### config.mk
export PLATFORM = ihp-sg13g2
export DESIGN_NAME = taho_front_end_flat
export DESIGN_NICKNAME = d
export VERILOG_FILES = /design/src/rtl/taho_pkg.sv /design/src/rtl/taho_front_end_if.sv /design/src/rtl/taho_in_filter.sv /design/src/rtl/taho_front_end.sv /design/src/flat_wrapper.sv
export SDC_FILE = /design/constraint.sdc
export NUM_CORES = 1
export LEC_CHECK = 0
export BUFFER_PORTS_ARGS = -buffer_cell sg13g2_buf_2
export CAP_MARGIN = 20
export CORE_MARGIN = 22
export CORE_UTILIZATION = 45
export DETAILED_ROUTE_END_ITERATION = 7
export GPL_TIMING_DRIVEN = 0
export PLACE_DENSITY = 0.65
export SYNTH_ARGS = -nofsm -noshare
export SYNTH_HDL_FRONTEND = slang
export SYNTH_SLANG_ARGS = --single-unit
### constraint.sdc
create_clock -name clock -period 3.3 [get_ports clock]
set_input_delay 0.495 -clock clock [delete_from_list [all_inputs] [get_ports clock]]
set_output_delay 0.495 -clock clock [all_outputs]
set_load 0.005 [all_outputs]
### src/rtl/taho_pkg.sv
// Shared constants for the tacho/impulse front end: parameter defaults,
// channel indices and a counter-width helper.
package taho_pkg;

    localparam int CLK_PER_MSEC_DEF = 1000;
    localparam int MSEC_PER_SEC_DEF = 1000;
    localparam int FILT_LEN_DEF     = 8;
    localparam int STUCK_SEC_DEF    = 5;

    localparam int CH_TAHO1  = 0;
    localparam int CH_TAHO2  = 1;
    localparam int CH_IMPULS = 2;
    localparam int N_CH      = 3;

    // Width of a counter holding 0..n-1, never narrower than one bit.
    function automatic int cnt_w(input int n);
        return (n > 1) ? $clog2(n) : 1;
    endfunction

endpackage

### src/rtl/taho_front_end_if.sv
// Field-side bundle of the front end: raw inputs in, timebase strobes,
// filtered levels and stuck flags out.
interface taho_front_end_if;
    import taho_pkg::*;

    logic            taho1_raw;
    logic            taho2_raw;
    logic            impuls_raw;
    logic            msec;
    logic            sec;
    logic            taho1;
    logic            taho2;
    logic            impuls;
    logic [N_CH-1:0] stuck;

    modport master (
        output taho1_raw, taho2_raw, impuls_raw,
        input  msec, sec, taho1, taho2, impuls, stuck
    );

    modport slave (
        input  taho1_raw, taho2_raw, impuls_raw,
        output msec, sec, taho1, taho2, impuls, stuck
    );

endinterface

### src/rtl/taho_in_filter.sv
// One input channel: two-flop synchroniser, stability filter and a
// seconds-based no-activity detector.
module taho_in_filter
    import taho_pkg::*;
#(
    parameter int FILT_LEN  = FILT_LEN_DEF,
    parameter int STUCK_SEC = STUCK_SEC_DEF
) (
    input  logic clock,
    input  logic reset,
    input  logic sec,
    input  logic raw,
    output logic filt,
    output logic stuck
);

    localparam int FCNT_W = cnt_w(FILT_LEN + 1);
    localparam int SCNT_W = cnt_w(STUCK_SEC + 1);

    logic              meta_q;
    logic              sync_q;
    logic [FCNT_W-1:0] fcnt_q, fcnt_d;
    logic              filt_q, filt_d;
    logic              edge_q;
    logic              toggle;
    logic [SCNT_W-1:0] scnt_q, scnt_d;
    logic              stuck_q, stuck_d;

    always_comb begin
        toggle = 1'b0;
        fcnt_d = '0;
        // The FILT_LEN-th consecutive differing sample flips the output.
        if (sync_q != filt_q) begin
            if (fcnt_q == FCNT_W'(FILT_LEN - 1)) begin
                toggle = 1'b1;
            end else begin
                fcnt_d = fcnt_q + 1'b1;
            end
        end
        filt_d = filt_q ^ toggle;

        // An edge outranks a coincident sec strobe.
        scnt_d = scnt_q;
        if (edge_q) begin
            scnt_d = '0;
        end else if (sec && (scnt_q != SCNT_W'(STUCK_SEC))) begin
            scnt_d = scnt_q + 1'b1;
        end
        stuck_d = (scnt_d == SCNT_W'(STUCK_SEC));
    end

    always_ff @(posedge clock) begin
        if (reset) begin
            meta_q  <= 1'b0;
            sync_q  <= 1'b0;
            fcnt_q  <= '0;
            filt_q  <= 1'b0;
            edge_q  <= 1'b0;
            scnt_q  <= '0;
            stuck_q <= 1'b0;
        end else begin
            meta_q  <= raw;
            sync_q  <= meta_q;
            fcnt_q  <= fcnt_d;
            filt_q  <= filt_d;
            edge_q  <= toggle;
            scnt_q  <= scnt_d;
            stuck_q <= stuck_d;
        end
    end

    assign filt  = filt_q;
    assign stuck = stuck_q;

endmodule

### src/rtl/taho_front_end.sv
// Conditioning stage ahead of the tacho/impulse counters: msec/sec timebase
// plus three identical filtered input channels.
module taho_front_end
    import taho_pkg::*;
#(
    parameter int CLK_PER_MSEC = CLK_PER_MSEC_DEF,
    parameter int MSEC_PER_SEC = MSEC_PER_SEC_DEF,
    parameter int FILT_LEN     = FILT_LEN_DEF,
    parameter int STUCK_SEC    = STUCK_SEC_DEF
) (
    input  logic            clock,
    input  logic            reset,
    taho_front_end_if.slave io
);

    localparam int PRE_W = cnt_w(CLK_PER_MSEC);
    localparam int MS_W  = cnt_w(MSEC_PER_SEC);

    logic [PRE_W-1:0] presc_q, presc_d;
    logic [MS_W-1:0]  msec_cnt_q, msec_cnt_d;
    logic             msec_tick;
    logic             sec_tick;
    logic [N_CH-1:0]  raw_vec;
    logic [N_CH-1:0]  filt_vec;
    logic [N_CH-1:0]  stuck_vec;

    // Strobes decode the counter state directly, so sec always rides on msec.
    assign msec_tick = (presc_q == PRE_W'(CLK_PER_MSEC - 1));
    assign sec_tick  = msec_tick && (msec_cnt_q == MS_W'(MSEC_PER_SEC - 1));

    always_comb begin
        presc_d    = msec_tick ? '0 : presc_q + 1'b1;
        msec_cnt_d = msec_cnt_q;
        if (sec_tick) begin
            msec_cnt_d = '0;
        end else if (msec_tick) begin
            msec_cnt_d = msec_cnt_q + 1'b1;
        end
    end

    always_ff @(posedge clock) begin
        if (reset) begin
            presc_q    <= '0;
            msec_cnt_q <= '0;
        end else begin
            presc_q    <= presc_d;
            msec_cnt_q <= msec_cnt_d;
        end
    end

    assign raw_vec[CH_TAHO1]  = io.taho1_raw;
    assign raw_vec[CH_TAHO2]  = io.taho2_raw;
    assign raw_vec[CH_IMPULS] = io.impuls_raw;

    generate
        for (genvar gi = 0; gi < N_CH; gi++) begin : g_ch
            taho_in_filter #(
                .FILT_LEN  (FILT_LEN),
                .STUCK_SEC (STUCK_SEC)
            ) u_filt (
                .clock (clock),
                .reset (reset),
                .sec   (sec_tick),
                .raw   (raw_vec[gi]),
                .filt  (filt_vec[gi]),
                .stuck (stuck_vec[gi])
            );
        end
    endgenerate

    assign io.msec   = msec_tick;
    assign io.sec    = sec_tick;
    assign io.taho1  = filt_vec[CH_TAHO1];
    assign io.taho2  = filt_vec[CH_TAHO2];
    assign io.impuls = filt_vec[CH_IMPULS];
    assign io.stuck  = stuck_vec;

endmodule

### src/flat_wrapper.sv
// flat-port wrapper written by rule: the top's interface ports become plain ports
module taho_front_end_flat import taho_pkg::*;
#(
    parameter int CLK_PER_MSEC = CLK_PER_MSEC_DEF,
    parameter int MSEC_PER_SEC = MSEC_PER_SEC_DEF,
    parameter int FILT_LEN     = FILT_LEN_DEF,
    parameter int STUCK_SEC    = STUCK_SEC_DEF
)
  (clock, reset, io_taho1_raw, io_taho2_raw, io_impuls_raw, io_msec, io_sec, io_taho1, io_taho2, io_impuls, io_stuck);
  taho_front_end_if io_i ();
  input  logic clock;
  input  logic reset;
  input wire logic [$bits(io_i.taho1_raw)-1:0] io_taho1_raw;
  input wire logic [$bits(io_i.taho2_raw)-1:0] io_taho2_raw;
  input wire logic [$bits(io_i.impuls_raw)-1:0] io_impuls_raw;
  output wire logic [$bits(io_i.msec)-1:0] io_msec;
  output wire logic [$bits(io_i.sec)-1:0] io_sec;
  output wire logic [$bits(io_i.taho1)-1:0] io_taho1;
  output wire logic [$bits(io_i.taho2)-1:0] io_taho2;
  output wire logic [$bits(io_i.impuls)-1:0] io_impuls;
  output wire logic [$bits(io_i.stuck)-1:0] io_stuck;
  assign io_i.taho1_raw = io_taho1_raw;
  assign io_i.taho2_raw = io_taho2_raw;
  assign io_i.impuls_raw = io_impuls_raw;
  assign io_msec = io_i.msec;
  assign io_sec = io_i.sec;
  assign io_taho1 = io_i.taho1;
  assign io_taho2 = io_i.taho2;
  assign io_impuls = io_i.impuls;
  assign io_stuck = io_i.stuck;
  taho_front_end #(.CLK_PER_MSEC(CLK_PER_MSEC), .MSEC_PER_SEC(MSEC_PER_SEC), .FILT_LEN(FILT_LEN), .STUCK_SEC(STUCK_SEC)) u_core (.clock(clock), .reset(reset), .io(io_i));
endmodule
==> results of run 1 <==
cell usage in the layout (no fill, tap or decap), types with 2 or more instances in the layout:
master    Yosys  layout
dfrbpq_1     56      56
nor2_1       42      42
or2_1         5       5
buf_4         0       9
o21ai_1       8       8
inv_1         3       3
buf_2         0      12
tiehi         1      56
buf_1        10      17
or3_1         2       2
a21oi_1       8       8
and2_1        2       2
nor3_1        6       6
nand3_1      12      12
xor2_1       18      18
xnor2_1       9       9
nand2b_1     10      10
buf_8         2       2
nand2_1      19      19
nor2b_1      17      17
nand4_1      12      12
area by class of cell:
type                            count  area [um^2]
Fill cell                         553         4640
Sequential cell                    56         2740
Multi-Input combinational cell    179         1740
Tie cell                           56          406
Timing Repair Buffer               19          160
Clock buffer                        9          131
Buffer                             12          120
Inverter                            3         16.3
logic make-up after synthesis:
| family | Yosys count |
|---|---|
| multiplexers | 1 |
| other | 1 |
| AND/OR/NAND/NOR | 132 |
| XOR/XNOR | 27 |
| flip-flops | 56 |
| buffers and inverters | 15 |
| AO/OA/AOI/OAI | 19 |
power groups by stage:
stage	clock network (uW)	logic [uW]	registers [uW]
2_1_floorplan	0	17.2	938
3_3_place_gp	0	22.0	939
3_5_place_dp	0	23.1	939
4_1_cts	248	23.2	925
5_1_grt	268	27.5	924
6_report	235	23.7	926
stage by stage:
stage          worst slack (ns)  utilization (%)  cells
3_3_place_gp               1.50             51.6    318
2_1_floorplan              1.81                -    306
6_report                   1.05             53.4    334
4_1_cts                    1.03             53.4    334
5_1_grt                   0.865             53.4    334
3_5_place_dp               1.30             52.1    325
layer usage:
layer | vias to the layer above | track usage, % | wire, um
Metal5 | - | 0 | 0
Metal1 | 987 | - | -
Metal4 | 0 | 0 | 36
Metal3 | 11 | 6.68 | 2620
Metal2 | 715 | 10.4 | 3370
worst max-delay path, stage by stage, from the launching register on:
cell and delay [ns]:
dfrbpq_1 0.24, nand4_1 0.23, nor4_2 0.44, and2_1 0.21, buf_8 0.09, buf_1 0.17
buf_2 0.13
state kept, by name (all words and copies together) (netlist names):
signal and cells:
u_core.g_ch.u_filt.edge_q 3, u_core.g_ch.u_filt.fcnt_q 12, u_core.g_ch.u_filt.filt 3, u_core.g_ch.u_filt.meta_q 3, u_core.g_ch.u_filt.scnt_q 9, u_core.g_ch.u_filt.stuck 3, u_core.g_ch.u_filt.sync_q 3, u_core.msec_cnt_q 10
u_core.presc_q 10
worst max-delay path by stage:
stage / startpoint / end / slack [ns] / depth (start not counted)
6_report: u_core.presc_q[0]$_SDFF_PP0_ / io_sec / 1.05 / 6
5_1_grt: u_core.presc_q[0]$_SDFF_PP0_ / io_sec / 0.86 / 6
2_1_floorplan: u_core.presc_q[0]$_SDFF_PP0_ / io_sec / 1.81 / 4
3_5_place_dp: u_core.presc_q[0]$_SDFF_PP0_ / io_sec / 1.30 / 6
3_3_place_gp: u_core.presc_q[0]$_SDFF_PP0_ / io_sec / 1.50 / 5
4_1_cts: u_core.presc_q[0]$_SDFF_PP0_ / io_sec / 1.03 / 6
==> impl_results.md, run 1 <==
* Status: finished clean
* Yosys top cell by area: dfrbpq_1
* Post-synthesis compound-gate area fraction at just under 4%
* Drt first-iter violations at 67
* Clock share of power at between 10% and 20%
* Die area at ~21,000 um^2
* Total of max-cap violations at 0
* Max-fanout violation count at 0
* Gates resized, CTS repair at 0
* Reg2Reg Setup Slack at around 1.6 ns
* Top-area cell type share of the netlist area at 59.3%
* Synthesized area at between 4000 and 5000 um^2
* Avg WL per Cell at between 15 and 20 um
* Slew Limit Fails at 0
* Synth Instances at ~250
* CP max FO at 8
* Worst reg2reg startpoint: u_core.presc_q[0]$_SDFF_PP0_
* Hold Path Stages at 1
* Dominant synthesized flop cell: dfrbpq_1
* Initial antenna violation count at 0
* Commonest cells in the netlist: dfrbpq_1, nor2_1, nand2_1, xor2_1, nor2b_1
* DR vias at 1,713
* Part of the power in registers at between 70% and 80%
* DRC at 0
* Mean post-synth cell area at about 18 um^2
* Setup violators final at 0
* ANT nets after route at 0
* Slew headroom at between 80% and 90%
* Tot Pwr at 1180 uW
* Starting Density at about 46%
* Post-CTS Setup Inserts at 0
* Int Pwr at between 1000 and 1500 uW
* Clock latency on the worst-skew pair at around 0.23 ns
* Logic pwr share at under 10%
* Proportion of layout cells with a drive suffix above 1 at under 10%
* CORE AREA at 9950 um^2
* Clock Path Buffers at 2
* Ant. Diodes at 0
* Worst-Margin Slew at approximately 0.44 ns
* Layout area overhead at 14.9%
* Post-synth cell types at 28
* Count leader, synth: dfrbpq_1
* IO buf count at 12
* Min-Delay Endpoint: u_core.g_ch[1].u_filt.sync_q$_SDFF_PP0_
* Max Clk Rate at approximately 0.45 GHz
* 1st-pass router iterations at 5
* H-tree depth at 3
* Final min period at 2.25 ns
* Tot GR Track Use at under 10%
* P_sw at about 150 uW
* Worst setup EP type: primary output
* Largest net degree at the start of global routing at 9
* Design area at ~5300 um^2
* Worst-path clk slew at 0.05 ns
* Routed WL at 6.03 mm
* Crit path DAT at ~1.8 ns
* Final Cycle Share at 68.1%
* Total CTS buffers at 9
* Setup crit start kind: register
* Vias in the first global route at around 1,700
* Switching Share at about an eighth
* DP Area at 5190 um^2
* CP required at 2.80 ns
* Total gr overflow at 0
* Peak VDD IR at 0.00338 V
* Post-synthesis mux area share at 0.392%
* Main combinational cell family by area after synthesis: simple AND/OR/NAND/NOR gates
* Yosys reg bits at 56
* Power per cell area at ~220 nW/um^2
* Worst reg-to-reg path cell count at 7
* Hold buffer count at cts at 0
* Worst r2r dst: u_core.g_ch[1].u_filt.scnt_q[0]$_SDFF_PP0_
* Die Height at around 150 um
* IO Count at 13
* Clock sink total at 56
* Final hold viol count at 0
* Routability-driven placement congestion ratio at between 0.4 and 0.5
* Kind of critical path: reg -> out
* CTS root buf: buf_4
* Seq/Total Area, Yosys at roughly 59%
* Hold/Removal Path Class: reg -> reg
* Post-synthesis simple-gate area fraction at about a quarter
* CTS tree: built
* Tap Cells at 0
* DPL Wire Length at approximately 4.5 mm
* Setup TNS at 0 ns
* Die X at ~150 um
* Hold_ws at 0.260 ns
* Nets at roughly 340
* First-pass GRT wire length at 10.1 mm
* Top cells by area, synth: dfrbpq_1, nor2_1, xor2_1, nor2b_1, nand2_1
* Via-per-instance ratio at 5.13
* Xor-xnor portion of the synthesized cell area at under 10%
* Num rows at 26
* Synth Warn # at 1
* Setup Skew at ~0.0036 ns
* P_leak at 0.308 uW
* Hold path start: u_core.g_ch[1].u_filt.meta_q$_SDFF_PP0_
* RSZ-0062 raised after global routing: no
Note: power is estimated with default switching activity, not from simulation.
==> run 2, diff against run 1 <==
--- a/config.mk
+++ b/config.mk
@@ -5,6 +5,7 @@
 export SDC_FILE = /design/constraint.sdc
 export NUM_CORES = 1
 export LEC_CHECK = 0
+export ABC_AREA = 1
 export BUFFER_PORTS_ARGS = -buffer_cell sg13g2_buf_2
 export CAP_MARGIN = 20
 export CORE_MARGIN = 22
==> constraint.sdc (replaced) <==
create_clock -name clock -period 2.3 [get_ports clock]
set_input_delay 0.345 -clock clock [delete_from_list [all_inputs] [get_ports clock]]
set_output_delay 0.345 -clock clock [all_outputs]
set_load 0.005 [all_outputs]
==> impl_results.md, run 2 <==
* Slew Limit Fails at 0
* Total of max-cap violations at 0
* Layout area overhead at 14.6%
* Min-Delay Endpoint: u_core.g_ch[1].u_filt.meta_q$_SDFF_PP0_
* DRC at 0
* Largest registers: u_core.g_ch.u_filt.fcnt_q: 12 flops, u_core.msec_cnt_q: 10 flops, u_core.presc_q: 10 flops
* Hold/Removal Path Class: in -> reg
* Slew headroom at roughly 90%
* IO buf count at 11
* Worst reg2reg startpoint: u_core.presc_q[5]$_SDFF_PP0_
* Worst reg-to-reg path cell count at 10
* Num rows at 26
* DR WL Metal4 at 110 um
* Nets at between 300 and 400
* Tap Cells at 0
* Largest net degree at the start of global routing at 9
* Die X at between 100 and 150 um
* CORE AREA at 9810 um^2
* Post-synth cell types at 21
* Synth Instances at around 270
* First-pass GRT wire length at between 9 and 10 mm
* Count leader, synth: dfrbpq_1
* Final Cycle Share at 61.3%
* Worst-path clk slew at roughly 0.050 ns
* CTS root buf: buf_4
* Total CTS buffers at 9
* Peak VDD IR at a little under 0.004 V
* Final hold viol count at 0
* Commonest cells in the netlist: dfrbpq_1, nor2_1, inv_1, nand2_1, nor3_1
* Max-fanout violation count at 0
* DPL Wire Length at around 4.1 mm
* CTS tree: built
* H-tree depth at 3
* WL Metal3 at ~2.3 mm
* Top reg by flops: u_core.g_ch.u_filt.fcnt_q
* Avg WL per Cell at about 15 um
* Setup violators final at 0
* Max Clk Rate at 0.709 GHz
* Clock Path Buffers at 2
* Hold path start: io_taho2_raw
* Hold Path Stages at 2
* Ant. Diodes at 0
* Dominant synthesized flop cell: dfrbpq_1
* Worst setup EP type: register
* ANT nets after route at 0
* Via-per-instance ratio at 4.91
* Setup Skew at approximately 0.0057 ns
* Drt first-iter violations at 85
* 1st-pass router iterations at 4
* Reg2Reg Setup Slack at around 0.9 ns
* Top-area cell type share of the netlist area at 61.0%
* Seq/Total Area, Yosys at between 60% and 70%
* DR vias at around 1,700
* DRT Metal2 WL at roughly 2.8 mm
* CP required at 2.41 ns
* Hold buffer count at cts at 0
* Final min period at 1.41 ns
* Commonest cells after routing, fill and taps aside: dfrbpq_1, tiehi, nor2_1
* CP max FO at 8
* Vias in the first global route at between 1,500 and 2,000
* Synthesized area at between 4000 and 5000 um^2
* Total gr overflow at 0
* Setup crit start kind: register
* Routability-driven placement congestion ratio at ~0.48
* Crit path DAT at roughly 1.5 ns
* Post-CTS Setup Inserts at 0
* Max reg flops at 12
* IO Count at 13
* Initial antenna violation count at 0
* Yosys reg bits at 56
* Die Height at between 100 and 150 um
* Setup TNS at 0 ns
* Status: finished clean
* Mean post-synth cell area at approximately 16 um^2
* Top cells by area, synth: dfrbpq_1, nor2_1, nand2_1, inv_1, nor3_1
* Proportion of layout cells with a drive suffix above 1 at between 8 and 9%
* Worst-Margin Slew at between 0.2 and 0.25 ns
* Clock sink total at 56
* Clock latency on the worst-skew pair at between 0.2 and 0.25 ns
* Gates resized, CTS repair at 0
* Tot GR Track Use at under 10%
* Routed WL at between 5 and 6 mm
* Starting Density at ~46%
* Synth Warn # at 1
* Worst r2r dst: u_core.g_ch[1].u_filt.stuck$_SDFF_PP0_
* P_leak at between 0.3 and 0.4 uW
* Die area at 20,700 um^2
* Tot Pwr at about 1700 uW
* Yosys top cell by area: dfrbpq_1
* Kind of critical path: reg -> reg
* Power per cell area at ~330 nW/um^2
* RSZ-0062 raised after global routing: no
==> run 2: cell types whose count changed after synthesis, sizes merged, moves of 3 or more <==
cell,change
inv,+33
xor2,-18
xnor2,-7
nor3,+17
nand2,+12
nor2,+10
buf,-6
or2,-5
nand4,-9
and2,+3
==> run 2: per-stage QoR <==
| step | worst slack (ns) | std cells | hold WS (ns) | area, um^2 | utilization [%] |
|---|---|---|---|---|---|
| floorplan | 1.26 | 329 | 0.244 | 4900 | - |
| global placement | 1.11 | 340 | 0.248 | 5000 | 50.9 |
| detailed placement | 0.893 | 344 | 0.249 | 5030 | 51.2 |
| CTS | 0.871 | 353 | 0.247 | 5160 | 52.6 |
| global route | 0.744 | 353 | 0.223 | 5160 | 52.6 |
| finish | 0.889 | 353 | 0.259 | 5160 | 52.6 |
==> run 2: how the worst max path moves through the flow <==
stage | start | end | slack (ns) | cells past startpoint
floorplan | u_core.presc_q[5]$_SDFF_PP0_ | u_core.g_ch[1].u_filt.stuck$_SDFF_PP0_ | 1.26 | 9
detailed placement | u_core.presc_q[5]$_SDFF_PP0_ | u_core.g_ch[1].u_filt.stuck$_SDFF_PP0_ | 0.89 | 10
global route | u_core.presc_q[5]$_SDFF_PP0_ | u_core.g_ch[0].u_filt.stuck$_SDFF_PP0_ | 0.74 | 10
finish | u_core.presc_q[5]$_SDFF_PP0_ | u_core.g_ch[1].u_filt.stuck$_SDFF_PP0_ | 0.89 | 10
CTS | u_core.presc_q[5]$_SDFF_PP0_ | u_core.g_ch[1].u_filt.stuck$_SDFF_PP0_ | 0.87 | 10
global placement | u_core.presc_q[5]$_SDFF_PP0_ | u_core.g_ch[1].u_filt.stuck$_SDFF_PP0_ | 1.11 | 9
==> run 2: metal layers <==
layer | vias to the layer above | track usage (%) | share of wire [%]
Metal1 | 1006 | - | -
Metal2 | 703 | 10.4 | 54
Metal3 | 24 | 6.41 | 44
Metal4 | 0 | 0 | 2.1
Metal5 | - | 0 | 0
==> run 2: cells by family after synthesis <==
group	share of synthesized area [%]
AOI/OAI and AO/OA	3.43
DFF	61.0
xor gates and xnor gates	0.645
and+or+nand+nor	29.1
other	0.161
buffers and inverters	5.73
==> run 2: power breakdown <==
part           internal (uW)  switching, uW  total, uW
Combinational           8.60           23.5       32.1
Clock                    144            192        336
Sequential              1320           3.05       1330
==> run 2: final cells by class <==
class | instances | area (um^2)
fill | 568 | 4650
sequential | 56 | 2740
multi-input combinational | 175 | 1490
tie | 56 | 406
inverter | 36 | 198
clock buffer | 9 | 131
timing repair buffer | 15 | 129
buffer | 6 | 59.9
==> run 2: critical path, cell delays in order (launching register included) <==
cell and delay [ns]:
dfrbpq_1 0.20, nand2_1 0.10, nor3_2 0.11, nand2_2 0.12
nor2_2 0.14, buf_8 0.11, buf_1 0.15, nand3_1 0.14
nand2_1 0.06, nand3_1 0.09, nor2b_1 0.07
==> run 3, diff against run 2 <==
--- a/config.mk
+++ b/config.mk
@@ -12,7 +12,7 @@
 export CORE_UTILIZATION = 45
 export DETAILED_ROUTE_END_ITERATION = 7
 export GPL_TIMING_DRIVEN = 0
-export PLACE_DENSITY = 0.65
+export PLACE_DENSITY = 0.68
 export SYNTH_ARGS = -nofsm -noshare
 export SYNTH_HDL_FRONTEND = slang
 export SYNTH_SLANG_ARGS = --single-unit
==> constraint.sdc (replaced) <==
create_clock -name clock -period 1.1 [get_ports clock]
set_input_delay 0.165 -clock clock [delete_from_list [all_inputs] [get_ports clock]]
set_output_delay 0.165 -clock clock [all_outputs]
set_load 0.005 [all_outputs]
==> impl_results.md, run 3 (synthesis results as in run 2) <==
* Layout area overhead at 27.4%
* Total of max-cap violations at 0
* Tot GR Track Use at ~4.2%
* Slowest cell on the critical path: dfrbpq_2
* ANT nets after route at 0
* Total gr overflow at 0
* P_leak at 0.277 uW
* Total CTS buffers at 9
* Peak VDD IR at about 0.0070 V
* Final core occ at between 50% and 60%
* Tot Pwr at between 3000 and 4000 uW
* Via-per-instance ratio at approximately 4.7
* Max Clk Rate at about 0.84 GHz
* 1st-pass router iterations at 4
* Reg2Reg Setup Slack at -0.09 ns
* CTS tree: built
* Drt first-iter violations at 84
* DRC at 0
* Setup violators final at 15
* CTS root buf: buf_4
* Max reg flops at 12
* Slew Limit Fails at 0
* IO buf count at 11
* Crit path DAT at 1.31 ns
* DPL Wire Length at ~4.2 mm
* Proportion of layout cells with a drive suffix above 1 at between 20% and 30%
* Nets at between 300 and 400
* CORE AREA at 9810 um^2
* Final Cycle Share at 108%
* Slowest stage delay, CP at approximately 0.2 ns
* Die X at 144 um
* Commonest cells after routing, fill and taps aside: tiehi, nor2_1, dfrbpq_1
* Die Height at between 100 and 150 um
* Worst setup EP type: register
* Avg WL per Cell at about 16 um
* Hold buffer count at cts at 0
* Vias in the first global route at ~1,700
* Num rows at 26
* Slew headroom at between 90% and 100%
* Starting Density at between 40% and 50%
* Dpl ws at -0.314 ns
* Final hold viol count at 0
* Tap Cells at 0
* Setup Skew at 0.00704 ns
* Failing checks: negative setup slack
* DR vias at 1,852
* Power per cell area at 621 nW/um^2
* Largest registers: u_core.g_ch.u_filt.fcnt_q: 12 flops, u_core.msec_cnt_q: 10 flops, u_core.presc_q: 10 flops
* Max-fanout violation count at 0
* Kind of critical path: reg -> reg
* Worst-Margin Slew at ~0.22 ns
* Ant. Diodes at 0
* Routability-driven placement congestion ratio at ~0.47
* Clock latency on the worst-skew pair at between 0.2 and 0.25 ns
* Final min period at around 1.2 ns
* Commonest non-fill, non-tap cell in the layout: tiehi
* Hold_ws at between 0.08 and 0.09 ns
* Initial antenna violation count at 0
* Worst-path cell chain: nand2_1 > nor3_2 > nand2_2 > nor2_2 > buf_8 > buf_16 > nand3_1 > buf_1 > nand2_2 > nand2b_1 > nor2_2
* CP required at ~1.2 ns
* Status: finished, violations left
* WL Metal3 at between 2 and 2.5 mm
* H-tree depth at 3
* First-pass GRT wire length at 9.40 mm
* Worst setup margin at -0.0903 ns
* CP max FO at 8
* RSZ-0062 raised after global routing: yes
* Hold/Removal Path Class: in -> reg
* Clock sink total at 56
* DRT Metal2 WL at roughly 3.7 mm
* Largest net degree at the start of global routing at 9
* Routed WL at ~6.2 mm
* Die area at between 20,000 and 25,000 um^2
* IO Count at 13
* Clock Path Buffers at 2
* DR WL Metal4 at 112 um
* Setup crit start kind: register
* Worst-path clk slew at roughly 0.05 ns
* Top reg by flops: u_core.g_ch.u_filt.fcnt_q
==> run 3: power by group <==
part / internal [uW] / total (uW) / switching, uW
combinational: 25.1 / 79.3 / 54.2
sequential: 2770 / 2780 / 7.06
clock: 302 / 706 / 404
total: 3100 / 3560 / 465
==> run 3: final cells by class <==
class                           count  area [um^2]
Buffer                              6         59.9
Clock buffer                        9          131
Fill cell                         544         4080
Inverter                           36          218
Multi-Input combinational cell    175         1620
Sequential cell                    56         2770
Tie cell                           56          406
Timing Repair Buffer               53          530
==> run 3: path summary, 6_finish.rpt <==
kind                                                                   end  depth (start not counted)                               startpoint
worst max-delay path            u_core.g_ch[1].u_filt.scnt_q[1]$_SDFF_PP0_                         11             u_core.presc_q[7]$_SDFF_PP0_
worst min-delay path               u_core.g_ch[1].u_filt.meta_q$_SDFF_PP0_                          2                             io_taho2_raw
worst max register to register  u_core.g_ch[1].u_filt.scnt_q[1]$_SDFF_PP0_                         11             u_core.presc_q[7]$_SDFF_PP0_
worst min register to register     u_core.g_ch[1].u_filt.sync_q$_SDFF_PP0_                          1  u_core.g_ch[1].u_filt.meta_q$_SDFF_PP0_
==> run 3: critical path, delay by kind of cell (launching register included) <==
kind	cells	cell delay (ns)
simple gates	8	0.59
buf+inv	3	0.28
flops	1	0.20
==> run 3: metrics by stage <==
step	instances	setup TNS [ns]	area [um^2]
final	391	-0.592	5730
after global routing	391	-2.68	5730
after CTS	373	-0.412	5370
after detailed placement	344	-4.54	5030
after global placement	340	-1.23	5000
after floorplan	329	0	4900
==> run 3: per-layer routing <==
layer   global-route usage [%]  vias to the layer above  part of all wire (%)
Metal1                       -                     1082                     -
Metal2                    11.1                      747                    59
Metal3                    6.14                       23                    39
Metal4                       0                        0                   1.8
Metal5                       0                        -                     0
==> run 3: what timing repair did <==
action	4_1_cts	5_1_grt
cloned	0	0
setup endpoints to repair	23	32
resized for setup	17	47
pin swaps	6	14
setup buffers	22	22
hold endpoints to repair	0	0
